Note: the PDK is modified. The flow below ran on ASAP7 with modified .lib files, in which the cells' delays, pin capacitances and power were randomly rescaled. The results are therefore not those of the original ASAP7. The other PDK files (.lef, .gds, wire RC) are unchanged.

==> src/rtl/uart_rx_axis_bridge.sv <==
`default_nettype none
// ============================================================================
// Module   : uart_rx_axis_bridge
// Purpose  : FIFO-buffered AXI4-Stream master for UART RX bytes; closes frames
//            with tlast after an idle gap and keeps saturating overflow and
//            parity-error counters. Optional macro: PARITY_TUSER_EN (store
//            parity-flagged bytes with tuser = 1 instead of dropping them).
// Revision : 1.0 - initial release
// ============================================================================
module uart_rx_axis_bridge #(
    parameter int DATA_BITS    = 8,
    parameter int FIFO_DEPTH   = 16,
    parameter int IDLE_TIMEOUT = 1000,
    parameter int CNT_WIDTH    = 16
) (
    input  logic                          clk,
    input  logic                          rst,
    input  logic [DATA_BITS-1:0]          rx_data,
    input  logic                          rx_valid,
    input  logic                          parity_error,
    output logic [DATA_BITS-1:0]          m_axis_tdata,
    output logic                          m_axis_tvalid,
    input  logic                          m_axis_tready,
    output logic                          m_axis_tlast,
    output logic                          m_axis_tuser,
    output logic [$clog2(FIFO_DEPTH):0]   fifo_level,
    output logic [CNT_WIDTH-1:0]          overflow_cnt,
    output logic [CNT_WIDTH-1:0]          parity_err_cnt,
    input  logic                          clear_cnt
);

    localparam int C_ADDR_W    = $clog2(FIFO_DEPTH);
    localparam int C_LVL_W     = C_ADDR_W + 1;
    localparam int C_ENTRY_W   = DATA_BITS + 2;
    localparam int C_TLAST_BIT = DATA_BITS;
    localparam int C_TUSER_BIT = DATA_BITS + 1;
    localparam int C_IDLE_W    = (IDLE_TIMEOUT > 0) ? $clog2(IDLE_TIMEOUT + 1) : 1;

    localparam logic [C_ADDR_W-1:0]  C_ADDR_ONE = C_ADDR_W'(1);
    localparam logic [C_LVL_W-1:0]   C_LVL_ONE  = C_LVL_W'(1);
    localparam logic [C_LVL_W-1:0]   C_LVL_FULL = C_LVL_W'(FIFO_DEPTH);
    localparam logic [CNT_WIDTH-1:0] C_CNT_ONE  = CNT_WIDTH'(1);
    localparam logic [CNT_WIDTH-1:0] C_CNT_MAX  = '1;

    // Entry layout: {tuser, tlast, data}
    logic [C_ENTRY_W-1:0] mem_q [FIFO_DEPTH];
    logic [C_ENTRY_W-1:0] mem_d [FIFO_DEPTH];

    logic [C_ADDR_W-1:0]  wr_ptr_q, wr_ptr_d;
    logic [C_ADDR_W-1:0]  rd_ptr_q, rd_ptr_d;
    logic [C_LVL_W-1:0]   level_q, level_d;
    logic [C_IDLE_W-1:0]  idle_cnt_q, idle_cnt_d;
    logic                 frame_open_q, frame_open_d;
    logic [CNT_WIDTH-1:0] ovf_cnt_q, ovf_cnt_d;
    logic [CNT_WIDTH-1:0] par_cnt_q, par_cnt_d;

    logic                 w_wr_evt;
    logic                 w_wr_user;
    logic                 w_any_evt;
    logic                 w_full;
    logic                 w_empty;
    logic                 w_tvalid;
    logic                 w_pop;
    logic                 w_wr_en;
    logic                 w_drop;
    logic                 w_mark;
    logic [C_ADDR_W-1:0]  w_last_ptr;

`ifdef PARITY_TUSER_EN
    assign w_wr_evt  = rx_valid | parity_error;
    assign w_wr_user = parity_error;
`else
    assign w_wr_evt  = rx_valid;
    assign w_wr_user = 1'b0;
`endif

    assign w_any_evt  = rx_valid | parity_error;
    assign w_full     = (level_q == C_LVL_FULL);
    assign w_empty    = (level_q == '0);
    // The newest byte of an open frame is withheld until its tlast is known.
    assign w_tvalid   = !w_empty && !((level_q == C_LVL_ONE) && frame_open_q);
    assign w_pop      = w_tvalid && m_axis_tready;
    assign w_wr_en    = w_wr_evt && (!w_full || w_pop);
    assign w_drop     = w_wr_evt && !w_wr_en;
    assign w_last_ptr = wr_ptr_q - C_ADDR_ONE;

    generate
        if (IDLE_TIMEOUT > 0) begin : g_framing
            localparam logic [C_IDLE_W-1:0] C_IDLE_MAX  = C_IDLE_W'(IDLE_TIMEOUT);
            localparam logic [C_IDLE_W-1:0] C_IDLE_LAST = C_IDLE_W'(IDLE_TIMEOUT - 1);
            localparam logic [C_IDLE_W-1:0] C_IDLE_ONE  = C_IDLE_W'(1);

            always_comb begin
                idle_cnt_d   = idle_cnt_q;
                frame_open_d = frame_open_q;
                w_mark       = 1'b0;
                if (w_any_evt) begin
                    idle_cnt_d = '0;
                    if (w_wr_en) begin
                        frame_open_d = 1'b1;
                    end
                end else begin
                    if (idle_cnt_q != C_IDLE_MAX) begin
                        idle_cnt_d = idle_cnt_q + C_IDLE_ONE;
                    end
                    if ((idle_cnt_q == C_IDLE_LAST) && frame_open_q) begin
                        w_mark       = 1'b1;
                        frame_open_d = 1'b0;
                    end
                end
            end
        end else begin : g_no_framing
            assign idle_cnt_d   = '0;
            assign frame_open_d = 1'b0;
            assign w_mark       = 1'b0;
        end
    endgenerate

    // A write and a timeout mark are mutually exclusive: marking needs a quiet cycle.
    always_comb begin
        mem_d = mem_q;
        if (w_wr_en) begin
            mem_d[wr_ptr_q] = {w_wr_user, 1'b0, rx_data};
        end else if (w_mark) begin
            mem_d[w_last_ptr][C_TLAST_BIT] = 1'b1;
        end
    end

    always_comb begin
        wr_ptr_d = wr_ptr_q;
        rd_ptr_d = rd_ptr_q;
        level_d  = level_q;
        if (w_wr_en) begin
            wr_ptr_d = wr_ptr_q + C_ADDR_ONE;
        end
        if (w_pop) begin
            rd_ptr_d = rd_ptr_q + C_ADDR_ONE;
        end
        if (w_wr_en && !w_pop) begin
            level_d = level_q + C_LVL_ONE;
        end else if (!w_wr_en && w_pop) begin
            level_d = level_q - C_LVL_ONE;
        end
    end

    always_comb begin
        ovf_cnt_d = ovf_cnt_q;
        par_cnt_d = par_cnt_q;
        if (clear_cnt) begin
            ovf_cnt_d = '0;
            par_cnt_d = '0;
        end else begin
            if (w_drop && (ovf_cnt_q != C_CNT_MAX)) begin
                ovf_cnt_d = ovf_cnt_q + C_CNT_ONE;
            end
            if (parity_error && (par_cnt_q != C_CNT_MAX)) begin
                par_cnt_d = par_cnt_q + C_CNT_ONE;
            end
        end
    end

    always_ff @(posedge clk) begin
        mem_q <= mem_d;
    end

    always_ff @(posedge clk or posedge rst) begin
        if (rst) begin
            wr_ptr_q     <= '0;
            rd_ptr_q     <= '0;
            level_q      <= '0;
            idle_cnt_q   <= '0;
            frame_open_q <= 1'b0;
            ovf_cnt_q    <= '0;
            par_cnt_q    <= '0;
        end else begin
            wr_ptr_q     <= wr_ptr_d;
            rd_ptr_q     <= rd_ptr_d;
            level_q      <= level_d;
            idle_cnt_q   <= idle_cnt_d;
            frame_open_q <= frame_open_d;
            ovf_cnt_q    <= ovf_cnt_d;
            par_cnt_q    <= par_cnt_d;
        end
    end

    // Head fields are gated so stale or uninitialised memory never reaches the port.
    assign m_axis_tvalid  = w_tvalid;
    assign m_axis_tdata   = w_tvalid ? mem_q[rd_ptr_q][DATA_BITS-1:0] : '0;
    assign m_axis_tlast   = w_tvalid & mem_q[rd_ptr_q][C_TLAST_BIT];
`ifdef PARITY_TUSER_EN
    assign m_axis_tuser   = w_tvalid & mem_q[rd_ptr_q][C_TUSER_BIT];
`else
    assign m_axis_tuser   = 1'b0;
`endif
    assign fifo_level     = level_q;
    assign overflow_cnt   = ovf_cnt_q;
    assign parity_err_cnt = par_cnt_q;

endmodule

`default_nettype wire

==> config.mk <==
export PLATFORM = asap7
export DESIGN_NAME = uart_rx_axis_bridge
export DESIGN_NICKNAME = d
export VERILOG_FILES = /design/src/rtl/uart_rx_axis_bridge.sv
export SDC_FILE = /design/constraint.sdc
export NUM_CORES = 1
export LEC_CHECK = 0
export ABC_AREA = 1
export BUFFER_PORTS_ARGS = -buffer_cell BUFx2_ASAP7_75t_R
export CELL_PAD_IN_SITES_DETAIL_PLACEMENT = 0
export CELL_PAD_IN_SITES_GLOBAL_PLACEMENT = 1
export CORE_MARGIN = 1.2
export CORE_UTILIZATION = 55
export CORNER = TC
export CTS_BUF_LIST = BUFx2_ASAP7_75t_R
export DETAILED_ROUTE_END_ITERATION = 12
export PLACE_DENSITY_LB_ADDON = 0.1
export SLEW_MARGIN = 20
export SYNTH_ARGS = -nofsm -noshare
export SYNTH_HDL_FRONTEND = slang
export SYNTH_SLANG_ARGS = --single-unit
export TC_NLDM_LIB_FILES = /design/modified/asap7sc7p5t_AO_RVT_TT_nldm_211120.lib /design/modified/asap7sc7p5t_INVBUF_RVT_TT_nldm_220122.lib /design/modified/asap7sc7p5t_OA_RVT_TT_nldm_211120.lib /design/modified/asap7sc7p5t_SIMPLE_RVT_TT_nldm_211120.lib /design/modified/asap7sc7p5t_SEQ_RVT_TT_nldm_220123.lib
==> constraint.sdc <==
# times in ps, capacitances in fF
create_clock -name clk -period 435 [get_ports clk]
set_input_delay 43.5 -clock clk [delete_from_list [all_inputs] [get_ports clk]]
set_output_delay 43.5 -clock clk [all_outputs]
set_load 2 [all_outputs]
==> asap7_excerpts/config.mk <==
# From asap7/config.mk (excerpt)
# A value set with ?= is a default, which the design's own settings replace.
export DONT_USE_CELLS          = *x1p*_ASAP7* *xp*_ASAP7*
export DONT_USE_CELLS          += SDF* ICG*
export IO_PLACER_H             ?= M4
export IO_PLACER_V             ?= M5
export PLACE_DENSITY ?= 0.60
export MIN_ROUTING_LAYER       ?= M2
export MIN_CLK_ROUTING_LAYER   ?= M4
export MAX_ROUTING_LAYER       ?= M7
==> asap7_excerpts/tech.lef <==
# From asap7/lef/asap7_tech_1x_201209.lef (excerpt)
LAYER M2
  TYPE ROUTING ;
  DIRECTION HORIZONTAL ;
  WIDTH 0.018 ;
  PITCH 0.045 0.036 ;
END M2
LAYER M3
  TYPE ROUTING ;
  DIRECTION VERTICAL ;
  PITCH 0.036 ;
  WIDTH 0.018 ;
END M3
LAYER M4
  TYPE ROUTING ;
  DIRECTION HORIZONTAL ;
  PITCH 0.048 ;
  WIDTH 0.024 ;
END M4
LAYER M5
  TYPE ROUTING ;
  DIRECTION VERTICAL ;
  PITCH 0.048 ;
  WIDTH 0.024 ;
END M5
LAYER M6
  TYPE ROUTING ;
  DIRECTION HORIZONTAL ;
  PITCH 0.064 ;
  WIDTH 0.032 ;
END M6
LAYER M7
  TYPE ROUTING ;
  DIRECTION VERTICAL ;
  PITCH 0.064 ;
  WIDTH 0.032 ;
  TYPE ROUTING ;
  DIRECTION VERTICAL ;
END M7
# From asap7/lef/asap7sc7p5t_28_R_1x_220121a.lef (excerpt)
SITE asap7sc7p5t
  CLASS CORE ;
  SIZE 0.054 BY 0.270 ;
END asap7sc7p5t
==> asap7_excerpts/setRC.tcl <==
# From asap7/setRC.tcl (excerpt)
# kohm/um and fF/um, for estimates until the routed wires are extracted.
set_layer_rc -layer M2 -resistance 4.62311E-02 -capacitance 1.84542E-01
set_layer_rc -layer M3 -resistance 3.63251E-02 -capacitance 1.53955E-01
set_layer_rc -layer M4 -resistance 2.03083E-02 -capacitance 1.89434E-01
set_layer_rc -layer M5 -resistance 1.93005E-02 -capacitance 1.71593E-01
set_layer_rc -layer M6 -resistance 1.18619E-02 -capacitance 1.76146E-01
set_layer_rc -layer M7 -resistance 1.25311E-02 -capacitance 1.47030E-01
set_wire_rc -signal -resistance 3.23151E-02 -capacitance 1.73323E-01
set_wire_rc -clock -resistance 5.13971E-02 -capacitance 1.44549E-01
==> asap7_excerpts/modified/cells.lib <==
/* modified .lib (not the original values) */
/* Excerpt of the modified library that the flow read. It holds, for a selection of cell families,
   the type with the most instances after synthesis of run 1. Some cells of the worst setup path
   after synthesis of run 1 are included. Delay tables are given for some arcs of that path, cut to
   the rows and columns near its slews and loads. The other tables are samples, cut to their first
   index points. Units and nominal conditions, the same in each file, are given once. Everything
   else is left out. */
/* /design/modified/asap7sc7p5t_AO_RVT_TT_nldm_211120.lib (modified) */
library (asap7sc7p5t_AO_RVT_TT_nldm_211120) {
  delay_model : table_lookup;
  capacitive_load_unit (1,ff);
  leakage_power_unit : "1pW";
  time_unit : "1ps";
  voltage_unit : "1V";
  nom_voltage : 0.7;
  lu_table_template (delay_template_7x7_x1) {
    variable_1 : input_net_transition;
    variable_2 : total_output_net_capacitance;
  }
  power_lut_template (power_template_7x7_x1) {
    variable_1 : input_transition_time;
    variable_2 : total_output_net_capacitance;
  }
  cell (AO21x1_ASAP7_75t_R) {
    area : 0.08748;
    leakage_power () {
      value : 252.373;
    }
    pin (Y) {
      direction : output;
      function : "(A1 * A2) + (B)";
      timing () {
        related_pin : "A1";
        timing_sense : positive_unate;
        timing_type : combinational;
        cell_rise (delay_template_7x7_x1) {
          index_1 ("5, 10");
          index_2 ("0.72, 1.44");
          values ( \
            "11.9482, 14.2934", \
            "12.7422, 15.0862" \
          );
        }
      }
      internal_power () {
        related_pin : "B";
        when : "(!A1 * !A2)";
        rise_power (power_template_7x7_x1) {
          index_1 ("5, 10, 20");
          index_2 ("0.72, 1.44");
          values ( \
            "0.0606432, 0.0630756", \
            "0.0581472, 0.0604422", \
            "0.0557016, 0.0576358" \
          );
        }
      }
    }
    pin (A1) {
      direction : input;
      capacitance : 0.556025;
    }
    pin (A2) {
      direction : input;
      capacitance : 0.57002;
    }
    pin (B) {
      direction : input;
      capacitance : 0.570737;
    }
  }
}
/* /design/modified/asap7sc7p5t_INVBUF_RVT_TT_nldm_220122.lib (modified) */
library (asap7sc7p5t_INVBUF_RVT_TT_nldm_211120) {
  lu_table_template (delay_template_7x7_x1) {
    variable_1 : input_net_transition;
    variable_2 : total_output_net_capacitance;
  }
  cell (BUFx2_ASAP7_75t_R) {
    area : 0.0729;
    leakage_power () {
      value : 193.725;
    }
    pin (Y) {
      direction : output;
      function : "A";
    }
    pin (A) {
      direction : input;
      capacitance : 0.571679;
    }
  }
  cell (BUFx6f_ASAP7_75t_R) {
    area : 0.1458;
    pin (Y) {
      direction : output;
      function : "A";
      timing () {
        related_pin : "A";
        timing_sense : positive_unate;
        timing_type : combinational;
        cell_rise (delay_template_7x7_x1) {
          index_1 ("5, 10, 20");
          index_2 ("5.76, 11.52, 23.04");
          values ( \
            "9.92403, 12.3905, 16.9999", \
            "10.9251, 13.3951, 18.0041", \
            "12.8367, 15.2964, 19.9013" \
          );
        }
      }
    }
    pin (A) {
      direction : input;
      capacitance : 1.28707;
    }
  }
  cell (INVx1_ASAP7_75t_R) {
    area : 0.04374;
    leakage_power () {
      value : 89.5279;
    }
    pin (Y) {
      direction : output;
      function : "!A";
      timing () {
        related_pin : "A";
        timing_sense : negative_unate;
        timing_type : combinational;
        cell_rise (delay_template_7x7_x1) {
          index_1 ("5, 10, 20");
          index_2 ("0.72, 1.44, 2.88");
          values ( \
            "4.97315, 7.0857, 11.2144", \
            "6.26354, 8.36345, 12.4653", \
            "8.3471, 10.9934, 15.2385" \
          );
        }
      }
    }
    pin (A) {
      direction : input;
      capacitance : 0.781109;
    }
  }
}
/* /design/modified/asap7sc7p5t_OA_RVT_TT_nldm_211120.lib (modified) */
library (asap7sc7p5t_OA_RVT_TT_nldm_211120) {
  lu_table_template (delay_template_7x7_x1) {
    variable_1 : input_net_transition;
    variable_2 : total_output_net_capacitance;
  }
  cell (OA21x2_ASAP7_75t_R) {
    area : 0.10206;
    leakage_power () {
      value : 238.281;
    }
    pin (Y) {
      direction : output;
      function : "(A1 * B) + (A2 * B)";
      timing () {
        related_pin : "A2";
        timing_sense : positive_unate;
        timing_type : combinational;
        cell_rise (delay_template_7x7_x1) {
          index_1 ("20, 40, 80");
          index_2 ("1.44, 2.88, 5.76");
          values ( \
            "18.5603, 21.3038, 26.0056", \
            "22.5388, 25.3199, 30.0567", \
            "27.7662, 30.5684, 35.3433" \
          );
        }
      }
    }
    pin (A1) {
      direction : input;
      capacitance : 0.587965;
    }
    pin (A2) {
      direction : input;
      capacitance : 0.619984;
    }
    pin (B) {
      direction : input;
      capacitance : 0.607013;
    }
  }
}
/* /design/modified/asap7sc7p5t_SIMPLE_RVT_TT_nldm_211120.lib (modified) */
library (asap7sc7p5t_SIMPLE_RVT_TT_nldm_211120) {
  lu_table_template (delay_template_7x7_x1) {
    variable_1 : input_net_transition;
    variable_2 : total_output_net_capacitance;
  }
  power_lut_template (power_template_7x7_x1) {
    variable_1 : input_transition_time;
    variable_2 : total_output_net_capacitance;
  }
  cell (AND2x2_ASAP7_75t_R) {
    area : 0.08748;
    pin (Y) {
      direction : output;
      function : "(A * B)";
      timing () {
        related_pin : "B";
        timing_sense : positive_unate;
        timing_type : combinational;
        cell_rise (delay_template_7x7_x1) {
          index_1 ("10, 20, 40");
          index_2 ("1.44, 2.88");
          values ( \
            "21.042, 24.6474", \
            "24.0901, 27.6689", \
            "29.1856, 32.8519" \
          );
        }
      }
    }
    pin (A) {
      direction : input;
      capacitance : 0.43016;
    }
    pin (B) {
      direction : input;
      capacitance : 0.468427;
    }
  }
  cell (AND3x1_ASAP7_75t_R) {
    area : 0.08748;
    leakage_power () {
      value : 126.958;
    }
    pin (Y) {
      direction : output;
      function : "(A * B * C)";
    }
    pin (A) {
      direction : input;
      capacitance : 0.524882;
    }
    pin (B) {
      direction : input;
      capacitance : 0.492183;
    }
    pin (C) {
      direction : input;
      capacitance : 0.491538;
    }
  }
  cell (NAND2x1_ASAP7_75t_R) {
    area : 0.08748;
    leakage_power () {
      value : 210.754;
    }
    pin (Y) {
      direction : output;
      function : "(!A) + (!B)";
    }
    pin (A) {
      direction : input;
      capacitance : 1.0991;
    }
    pin (B) {
      direction : input;
      capacitance : 1.09927;
    }
  }
  cell (NAND2x2_ASAP7_75t_R) {
    area : 0.1458;
    pin (Y) {
      direction : output;
      function : "(!A) + (!B)";
      timing () {
        related_pin : "B";
        timing_sense : negative_unate;
        timing_type : combinational;
        cell_fall (delay_template_7x7_x1) {
          index_1 ("5, 10");
          index_2 ("1.44, 2.88");
          values ( \
            "6.28926, 8.28915", \
            "7.78334, 9.84105" \
          );
        }
      }
    }
    pin (A) {
      direction : input;
      capacitance : 2.13348;
    }
    pin (B) {
      direction : input;
      capacitance : 2.26387;
    }
  }
  cell (NOR2x1_ASAP7_75t_R) {
    area : 0.08748;
    leakage_power () {
      value : 107.502;
    }
    pin (Y) {
      direction : output;
      function : "(!A * !B)";
      timing () {
        related_pin : "B";
        timing_sense : negative_unate;
        timing_type : combinational;
        cell_fall (delay_template_7x7_x1) {
          index_1 ("10, 20, 40");
          index_2 ("1.44, 2.88");
          values ( \
            "8.65628, 12.3336", \
            "11.1256, 14.9002", \
            "14.6808, 19.6532" \
          );
        }
      }
      internal_power () {
        related_pin : "B";
        rise_power (power_template_7x7_x1) {
          index_1 ("5, 10, 20");
          index_2 ("0.72, 1.44, 2.88");
          values ( \
            "0.123164, 0.125578, 0.127312", \
            "0.119259, 0.122973, 0.124003", \
            "0.116578, 0.118557, 0.120756" \
          );
        }
      }
    }
    pin (A) {
      direction : input;
      capacitance : 1.11151;
    }
    pin (B) {
      direction : input;
      capacitance : 1.12907;
    }
  }
  cell (OR3x1_ASAP7_75t_R) {
    area : 0.08748;
    leakage_power () {
      value : 211.403;
    }
    pin (Y) {
      direction : output;
      function : "(A) + (B) + (C)";
      timing () {
        related_pin : "A";
        timing_sense : positive_unate;
        timing_type : combinational;
        cell_rise (delay_template_7x7_x1) {
          index_1 ("5, 10, 20");
          index_2 ("0.72, 1.44, 2.88");
          values ( \
            "12.3734, 15.2195, 20.6281", \
            "13.9318, 16.7725, 22.1896", \
            "16.6055, 19.4531, 24.8762" \
          );
        }
      }
    }
    pin (A) {
      direction : input;
      capacitance : 0.627;
    }
    pin (B) {
      direction : input;
      capacitance : 0.586246;
    }
    pin (C) {
      direction : input;
      capacitance : 0.586549;
    }
  }
  cell (TIEHIx1_ASAP7_75t_R) {
    area : 0.04374;
    leakage_power () {
      value : 2.07809;
    }
    pin (H) {
      direction : output;
      function : "1";
    }
  }
  cell (XOR2x2_ASAP7_75t_R) {
    area : 0.16038;
    leakage_power () {
      value : 378.086;
    }
    pin (Y) {
      direction : output;
      function : "(A * !B) + (!A * B)";
      timing () {
        related_pin : "A";
        timing_sense : positive_unate;
        timing_type : combinational;
        when : "!B";
        cell_rise (delay_template_7x7_x1) {
          index_1 ("5, 10");
          index_2 ("1.44, 2.88, 5.76");
          values ( \
            "20.3816, 23.8383, 29.7624", \
            "21.449, 24.9032, 30.8273" \
          );
        }
      }
    }
    pin (A) {
      direction : input;
      capacitance : 0.819545;
    }
    pin (B) {
      direction : input;
      capacitance : 0.865108;
    }
  }
}
/* /design/modified/asap7sc7p5t_SEQ_RVT_TT_nldm_220123.lib (modified) */
library (asap7sc7p5t_SEQ_RVT_TT_nldm_220123) {
  lu_table_template (delay_template_7x7) {
    variable_1 : input_net_transition;
    variable_2 : total_output_net_capacitance;
  }
  power_lut_template (passive_power_template_7x1) {
    variable_1 : input_transition_time;
  }
  cell (DFFASRHQNx1_ASAP7_75t_R) {
    area : 0.37908;
    pin (QN) {
      direction : output;
      function : "IQN";
      timing () {
        related_pin : "CLK";
        timing_sense : non_unate;
        timing_type : rising_edge;
        cell_fall (delay_template_7x7) {
          index_1 ("5, 10");
          index_2 ("2.88, 5.76, 11.52");
          values ( \
            "45.7069, 54.8388, 69.5368", \
            "46.8829, 56.0147, 70.7159" \
          );
        }
      }
    }
    pin (CLK) {
      direction : input;
      capacitance : 0.509189;
    }
    pin (D) {
      direction : input;
      capacitance : 0.617847;
    }
    pin (RESETN) {
      direction : input;
      capacitance : 0.813769;
    }
    pin (SETN) {
      direction : input;
      capacitance : 1.1874;
    }
    ff (IQN,IQNN) {
      clear : "!SETN";
      clocked_on : "CLK";
      next_state : "!D";
      preset : "!RESETN";
    }
  }
  cell (DFFHQNx1_ASAP7_75t_R) {
    area : 0.2916;
    leakage_power () {
      value : 420.419;
    }
    pin (QN) {
      direction : output;
      function : "IQN";
    }
    pin (CLK) {
      direction : input;
      capacitance : 0.52221;
      internal_power () {
        when : "(!D * !QN)";
        fall_power (passive_power_template_7x1) {
          index_1 ("5, 10");
          values ( \
            "0.338564, 0.336539" \
          );
        }
      }
    }
    pin (D) {
      direction : input;
      capacitance : 0.614704;
    }
    ff (IQN,IQNN) {
      clocked_on : "CLK";
      next_state : "!D";
    }
  }
}
(results with the modified .lib)
* Cells and area after synthesis of run 1, for the excerpt's cell types
** Instances and area
- INVx1 :: count 157, area of all instances 6.867 µm²
- AO21x1 :: count 151, area of all instances 13.209 µm²
- DFFHQNx1 :: count 144, area of all instances 41.990 µm²
- NOR2x1 :: count 143, area of all instances 12.510 µm²
- NAND2x1 :: count 119, area of all instances 10.410 µm²
- OA21x2 :: count 84, area of all instances 8.573 µm²
- BUFx2 :: count 59, area of all instances 4.301 µm²
- DFFASRHQNx1 :: count 56, area of all instances 21.228 µm²
- AND3x1 :: count 22, area of all instances 1.925 µm²
- NAND2x2 :: count 20, area of all instances 2.916 µm²
- AND2x2 :: count 20, area of all instances 1.750 µm²
- OR3x1 :: count 17, area of all instances 1.487 µm²
- XOR2x2 :: count 12, area of all instances 1.925 µm²
- BUFx6f :: count 12, area of all instances 1.750 µm²
- TIEHIx1 :: count 1, area of all instances 0.044 µm²
- types not in the excerpt (17) :: count 206, area of all instances 27.192 µm²
- total :: count 1223, area of all instances 158.076 µm²

* Slew, load and delay along the worst setup path after synthesis of run 1
OpenSTA, ideal clock, no wires.
** Launch
- Kind :: flip-flop to flip-flop
- Clock arrival at the launching flip-flop :: 0.0 ps
** Arcs
- DFFASRHQNx1 :: pins CLK->QN, edge in and out rise->fall, slew at the input 0.0 ps, fanout 4, load capacitance 6.05 fF, cell delay 54.4 ps, arrival at the output 54.4 ps
- NAND2x2 :: pins B->Y, edge in and out fall->rise, slew at the input 39.6 ps, fanout 4, load capacitance 3.16 fF, cell delay 21.9 ps, arrival at the output 76.3 ps
- NOR2x1 :: pins B->Y, edge in and out rise->fall, slew at the input 25.1 ps, fanout 3, load capacitance 2.51 fF, cell delay 15.1 ps, arrival at the output 91.3 ps
- NAND2x1 :: pins B->Y, edge in and out fall->rise, slew at the input 17.9 ps, fanout 3, load capacitance 2.47 fF, cell delay 19.0 ps, arrival at the output 110.4 ps
- OA21x2 :: pins A2->Y, edge in and out rise->rise, slew at the input 28.6 ps, fanout 1, load capacitance 1.29 fF, cell delay 20.0 ps, arrival at the output 130.3 ps
- BUFx6f :: pins A->Y, edge in and out rise->rise, slew at the input 8.9 ps, fanout 6, load capacitance 12.23 fF, cell delay 13.5 ps, arrival at the output 143.8 ps
- BUFx12f :: pins A->Y, edge in and out rise->rise, slew at the input 12.9 ps, fanout 10, load capacitance 15.86 fF, cell delay 12.9 ps, arrival at the output 156.6 ps
- AND2x2 :: pins B->Y, edge in and out rise->rise, slew at the input 10.1 ps, fanout 1, load capacitance 1.29 fF, cell delay 20.7 ps, arrival at the output 177.3 ps
- BUFx6f :: pins A->Y, edge in and out rise->rise, slew at the input 11.2 ps, fanout 8, load capacitance 10.19 fF, cell delay 13.1 ps, arrival at the output 190.4 ps
- BUFx12f :: pins A->Y, edge in and out rise->rise, slew at the input 11.1 ps, fanout 10, load capacitance 11.47 fF, cell delay 11.5 ps, arrival at the output 201.9 ps
- NAND2x2 :: pins B->Y, edge in and out rise->fall, slew at the input 8.1 ps, fanout 1, load capacitance 1.33 fF, cell delay 7.1 ps, arrival at the output 209.0 ps
- OAI21x1 :: pins B->Y, edge in and out fall->rise, slew at the input 9.4 ps, fanout 1, load capacitance 0.61 fF, cell delay 5.3 ps, arrival at the output 214.3 ps
** End of the path
- Arrival time :: 214.3 ps
- Required time :: 421.2 ps
- Slack :: 206.9 ps

(results with the modified .lib)
==> out/results.ini, run 1 <==
[final_layout]
drive_gt1_share_pct = 19.2
diodes = 0
nNetsFinal = 1301
area_growth_pct = 4.58

[detailed_routing]
routedWlPerCell_um = 2.17
ant_nets = 0
wl_m3_mm = 1.49
drtIter0Drc = 189
wl_m2_mm = 1.32
via_per_inst = 7.20
wl_mm = 3.09
vias = 10245
drc = 0
wl_m4_um = 223
dr.pass1.iters = 4

[die]
design.core.area_um2 = 283
fp.dieW_um = 19.4
die-area_um2 = 375
num_rows = 62
die_h_um = 19.4
ios = 62
start_util_pct = 55.9

[worst_setup_path]
worstReg2RegEnd = mem_q[40]
cp-end-kind = primary output
required_ps = 392
crit_fanout = 48
cp_cell_sequence = INVx2 -> BUFx3 -> OA21x2 -> AOI221x1 -> OR3x1 -> AOI21x1 -> BUFx2
slowest_stage = DFFASRHQNx1
reg2reg_from = fifo_level[0]
arrival_ps = 293
worst_r2r_path_depth = 8
worstSetupPathType = flip-flop to primary output
critPathMaxStageDelay_ps = 52
startpoint_type = flip-flop
r2r_setup_slack_ps = 127

[grt]
grtUsageTotal_pct = 10.3
grt_max_degree = 82
grt_pass1_wl_mm = 4.85
grt_overflow = 0
grt_pass1_vias = 9335

[synth]
synthFlopType = DFFHQNx1
netlist_instances = 1223
ys_ff_latch = 200
synth_area_leader_cell = DFFHQNx1
ys_types = 32
yosysMostFrequentCell = INVx1
syn_avg_cell_area_um2 = 0.129
syn-cell-area_um2 = 158
synth.area.top_cells = DFFHQNx1, DFFASRHQNx1, AO21x1
synthArstFlopShare_pct = 28.0
yosysWarnings = 1
ys_seq_area_share_pct = 40.0
synth_top_area_share_pct = 26.6
synth_commonest_cells = INVx1, AO21x1, DFFHQNx1, NOR2x1, NAND2x1

[sta]
slew-limit-headroom_pct = 33.7
max_freq_ghz = 2.97
setup-violations-final = 0
hold_viol_final = 0
clock_skew_ps = 7.63
setup_tns_ps = 0
fin_crit_sh_pct = 77.4
rsz0062_at_grt = false
fin_crit_ps = 337
hold_slack_ps = 7.62
worst_slack_ps = 98.3
worstMarginPinSlew_ps = 212
drv_slew = 0

[clock_tree]
cts_sinks = 200
numCtsBuffers = 17
cts_hold_buf = 0
clk_latency_ps = 55
root_buffer = BUFx2
postCtsSetupRepairBufs = 0
clkSlewWorstSetupHoldPaths_ps = 39
cts_tree = built
cts-htree-levels = 4
cts_resized = 0
clock_path_buffers = 2

[pwr]
total_power_w = 0.00190
p_leak_nw = 213
vdd_drop_max_mv = 3.10
powerDensity_nw_per_um2 = 11500

[placement]
finalWeightedCongestion = 0.540
dp_hpwl_mm = 2.10
pre_cts_ws_ps = 134
port_buffers = 60

[worst_hold_path]
hold_start = rx_data[6]
min_to = mem_q[86]
hold_class = input port to flip-flop
hold_depth = 3

[outcome]
status = complete, no violations

[job]
drv_cap = 0

where the power goes:
part	leakage [nW]	total (W)	switching, W	internal (W)
clock	4.83	0.000279	0.000233	0.0000467
combinational	133	0.000950	0.000633	0.000317
sequential	75.6	0.000672	0.000166	0.000506
critical path: cells and delay by family, from the launching register on:
kind            cells  cell delay [ps]
buf+inv             3               91
flops               1               52
compound gates      3               50
simple gates        1               35
flip-flops by register name, summed over array words and instances, names as in the netlist:
name,cells
parity_err_cnt,16
wr_ptr_q,4
idle_cnt_q,10
frame_open_q,1
rd_ptr_q,4
mem_q,144
overflow_cnt,16
fifo_level,5
worst max-delay path by stage:
stage                              from         endpoint  slack, ps  cells past startpoint
after floorplan           fifo_level[1]        mem_q[47]        207                     11
after global placement    fifo_level[3]        mem_q[40]        137                      8
after detailed placement  fifo_level[3]        mem_q[40]        134                      8
after CTS                   rd_ptr_q[0]  m_axis_tdata[0]         96                      7
after global routing        rd_ptr_q[0]  m_axis_tdata[0]         85                      7
final                       rd_ptr_q[0]  m_axis_tdata[0]         98                      7
cells in the final DEF, fill, tap and decap left out, types with 4 or more instances in the layout:
cell type,Yosys,final
NAND2x2,20,20
XOR2x2,12,12
BUFx3,5,9
AOI211x1,7,7
OA21x2,84,84
AOI221x1,20,20
OAI21x1,80,80
DFFHQNx1,144,144
NOR3x1,7,7
INVx2,3,5
NAND2x1,119,119
AOI22x1,4,4
NOR2x1,143,143
BUFx2,59,77
AND4x1,4,4
AOI21x1,61,61
AND2x2,20,20
INVx1,157,156
OR3x1,17,17
AND3x1,22,22
DFFASRHQNx1,56,56
AO21x1,151,151
TIEHIx1,1,56
per-layer routing:
metal | GRT usage (%) | share of wire (%) | vias up
M4 | 2.07 | 7.2 | 69
M3 | 20.2 | 48 | 412
M6 | 0 | 0 | 0
M7 | 0 | 0 | -
M2 | 26.2 | 43 | 5735
M1 | - | - | 4029
M5 | 1.74 | 1.8 | 0
cell families after synthesis:
kind of cell | synth area share [%]
AOI/OAI and AO/OA | 28.3
xor gates and xnor gates | 1.22
buffers and inverters | 9.22
DFF | 40.0
other | 0.0553
and+or+nand+nor | 21.2
cell type report:
type	instances	area, um2
clock inverters	14	2.17
tie cells	57	2.49
clock buffers	17	1.24
flip-flops and latches	200	63.2
inverters	160	7.07
repair buffers	70	5.31
well taps	124	3.62
multi-input cells	781	80.2
fillers	1646	118
stage by stage:
stage                     util, %  area [um2]  cells
after global routing         58.4         165   1423
after detailed placement     57.2         162   1392
after global placement       57.2         162   1392
after CTS                    58.4         165   1423
final                        58.4         165   1423
after floorplan                 -         160   1278
Power figures use the tool's default switching activity.
==> run 2: changes to the inputs <==
- CORE_UTILIZATION: 55 -> 46
- clock period: 435 -> 280 ps (I/O delays scaled with it)
(results with the modified .lib)
==> out/results.ini, run 2 (synthesis gave the netlist of run 1 again) <==
[outcome]
status = complete, but fails checks
violations = negative setup slack

[die]
die_h_um = 20.9  ; +8.2%
start_util_pct = 46.6  ; -9.2 points
die-area_um2 = 438  ; +17%
num_rows = 68  ; +9.7%
ios = 62  ; unchanged
design.core.area_um2 = 339  ; +20%
fp.dieW_um = 20.9  ; +8.2%

[final_layout]
fin_cells = 1501  ; +5.5%
final_common_cell = INVx1
final_core_util_pct = 51.3  ; -7.2 points
final_cell_mix = INVx1, AO21x1, DFFHQNx1
area_growth_pct = 9.94
fillers = 1880  ; +14%
final_area_um2 = 174  ; +5.1%
diodes = 0  ; unchanged
largest_reg_flops = 144  ; unchanged
top_register = mem_q
nNetsFinal = 1366  ; +5.0%
drive_gt1_share_pct = 24.8  ; +5.6 points

[grt]
grt_pass1_wl_mm = 5.08  ; +4.9%
grtUsageTotal_pct = 9.21  ; -1.1 points
grt_pass1_vias = 9413  ; +0.84%
grt_max_degree = 82  ; unchanged
grt_overflow = 0  ; unchanged

[detailed_routing]
dr.pass1.iters = 3  ; -1
via_per_inst = 7.20  ; about the same
drtIter0Drc = 139  ; -26%
routedWlPerCell_um = 2.31  ; +6.7%
drc = 0  ; unchanged
ant_nets = 0  ; unchanged
wl_mm = 3.47  ; +13%
vias = 10812  ; +5.5%

[sta]
fin_crit_ps = 280
rsz0062_at_grt = true
slew-limit-headroom_pct = 61.4  ; +28 points
worst_slack_ps = -0.371  ; -98.7 ps
drv_slew = 0  ; unchanged
max_freq_ghz = 3.57
setup-violations-final = 1  ; +1
clock_skew_ps = 6.49  ; -1.14 ps
fin_crit_sh_pct = 100
hold_viol_final = 0  ; unchanged
worstMarginPinSlew_ps = 124  ; -88.7 ps

[placement]
place_area_um2 = 165  ; +1.7%
dp_hpwl_mm = 2.27  ; +8.5%
dp_cells = 1426  ; +2.4%
port_buffers = 60  ; unchanged
finalWeightedCongestion = 0.556  ; +3.0%

[clock_tree]
clkSlewWorstSetupHoldPaths_ps = 33  ; -6 ps
clk_latency_ps = 55  ; about the same
clock_path_buffers = 2  ; unchanged
cts_tree = built
cts_sinks = 200  ; unchanged
cts-htree-levels = 4  ; unchanged
root_buffer = BUFx2
numCtsBuffers = 17  ; unchanged

[pwr]
vdd_drop_max_mv = 6.91  ; +120%
p_leak_nw = 230  ; +8.1%
powerDensity_nw_per_um2 = 18400  ; +60%

[job]
drv_cap = 0  ; unchanged

[worst_setup_path]
cp-end-kind = primary output
startpoint_type = flip-flop
crit_fanout = 15  ; -69%
arrival_ps = 252  ; -41 ps
required_ps = 252  ; -140 ps
worstSetupPathType = flip-flop to primary output

[worst_hold_path]
hold_class = input port to flip-flop

==> run 2: cell types whose count changed in the layout (fill, tap and decap cells not counted), sizes merged <==
cell,before,now
CKINVDC,4,0
BUF,87,154
INV,170,173
==> run 2: stage by stage <==
| stage | TNS (ps) | setup slack (ps) | hold WS (ps) | power, W |
|---|---|---|---|---|
| finish | -0.371 | -0.371 | 6.77 | 0.00319 |
| global route | -70.6 | -8.99 | 0.294 | 0.00334 |
| CTS | 0 | 0.0325 | 0.934 | 0.00299 |
| detailed placement | 0 | 13.3 | 34.6 | 0.00259 |
| global placement | 0 | 15.7 | 34.4 | 0.00259 |
| floorplan | 0 | 51.9 | 33.4 | 0.00234 |
==> run 2: where the power goes <==
part	internal, W	total, W	leakage (nW)	switching (W)
Combinational	0.000635	0.00174	151	0.00111
Sequential	0.000786	0.00104	75.6	0.000256
Clock	0.0000672	0.000405	4.12	0.000338
Total	0.00149	0.00319	230	0.00170
==> run 2: metal layers <==
layer,track usage [%],vias up,wire length (um)
M1,-,4160,-
M2,24.0,6153,1560
M3,17.4,435,1620
M4,2.16,64,244
M5,1.51,0,52
M6,0,0,0
M7,0,-,0
==> run 2: layout make-up <==
class / instances / area (um2) / share of cell area (%)
timing repair buffer: 135 / 13.1 / 7.53
multi-input combinational: 781 / 81.4 / 46.8
inverter: 160 / 7.10 / 4.09
clock inverter: 13 / 1.12 / 0.646
sequential: 200 / 63.2 / 36.4
tap: 136 / 3.97 / 2.28
clock buffer: 19 / 1.39 / 0.797
tie: 57 / 2.49 / 1.43
==> run 2: path summary, 6_finish.rpt <==
path                            slack, ps  depth (start not counted)               to          start
max in group asynchronous             201                          5    idle_cnt_q[1]            rst
worst max-delay path                 -0.4                          8  m_axis_tdata[1]    rd_ptr_q[0]
worst max register to register         12                          8        mem_q[23]  fifo_level[1]
min in group asynchronous              13                          4    fifo_level[2]            rst
worst min-delay path                    7                          3       mem_q[101]     rx_data[1]
worst min register to register         34                          1       mem_q[127]     mem_q[127]
==> run 2: repair_timing <==
| item | in CTS | in global routing |
|---|---|---|
| hold endpoints to repair | 86 | 6 |
| hold buffers | 10 | 4 |
| setup endpoints to repair | 5 | 16 |
| gates resized for setup | 1 | 43 |
| setup buffers | 0 | 23 |
| pin swaps | 0 | 32 |
| gates cloned | 0 | 7 |
==> run 2: worst max-delay path: stages (launching register included) <==
cell	delay [ps]
DFFASRHQNx1	63
INVx3	12
BUFx6f	12
BUFx6f	17
NAND2x1	12
AOI221x1	13
OR3x1	34
AOI21x1	13
BUFx3	13
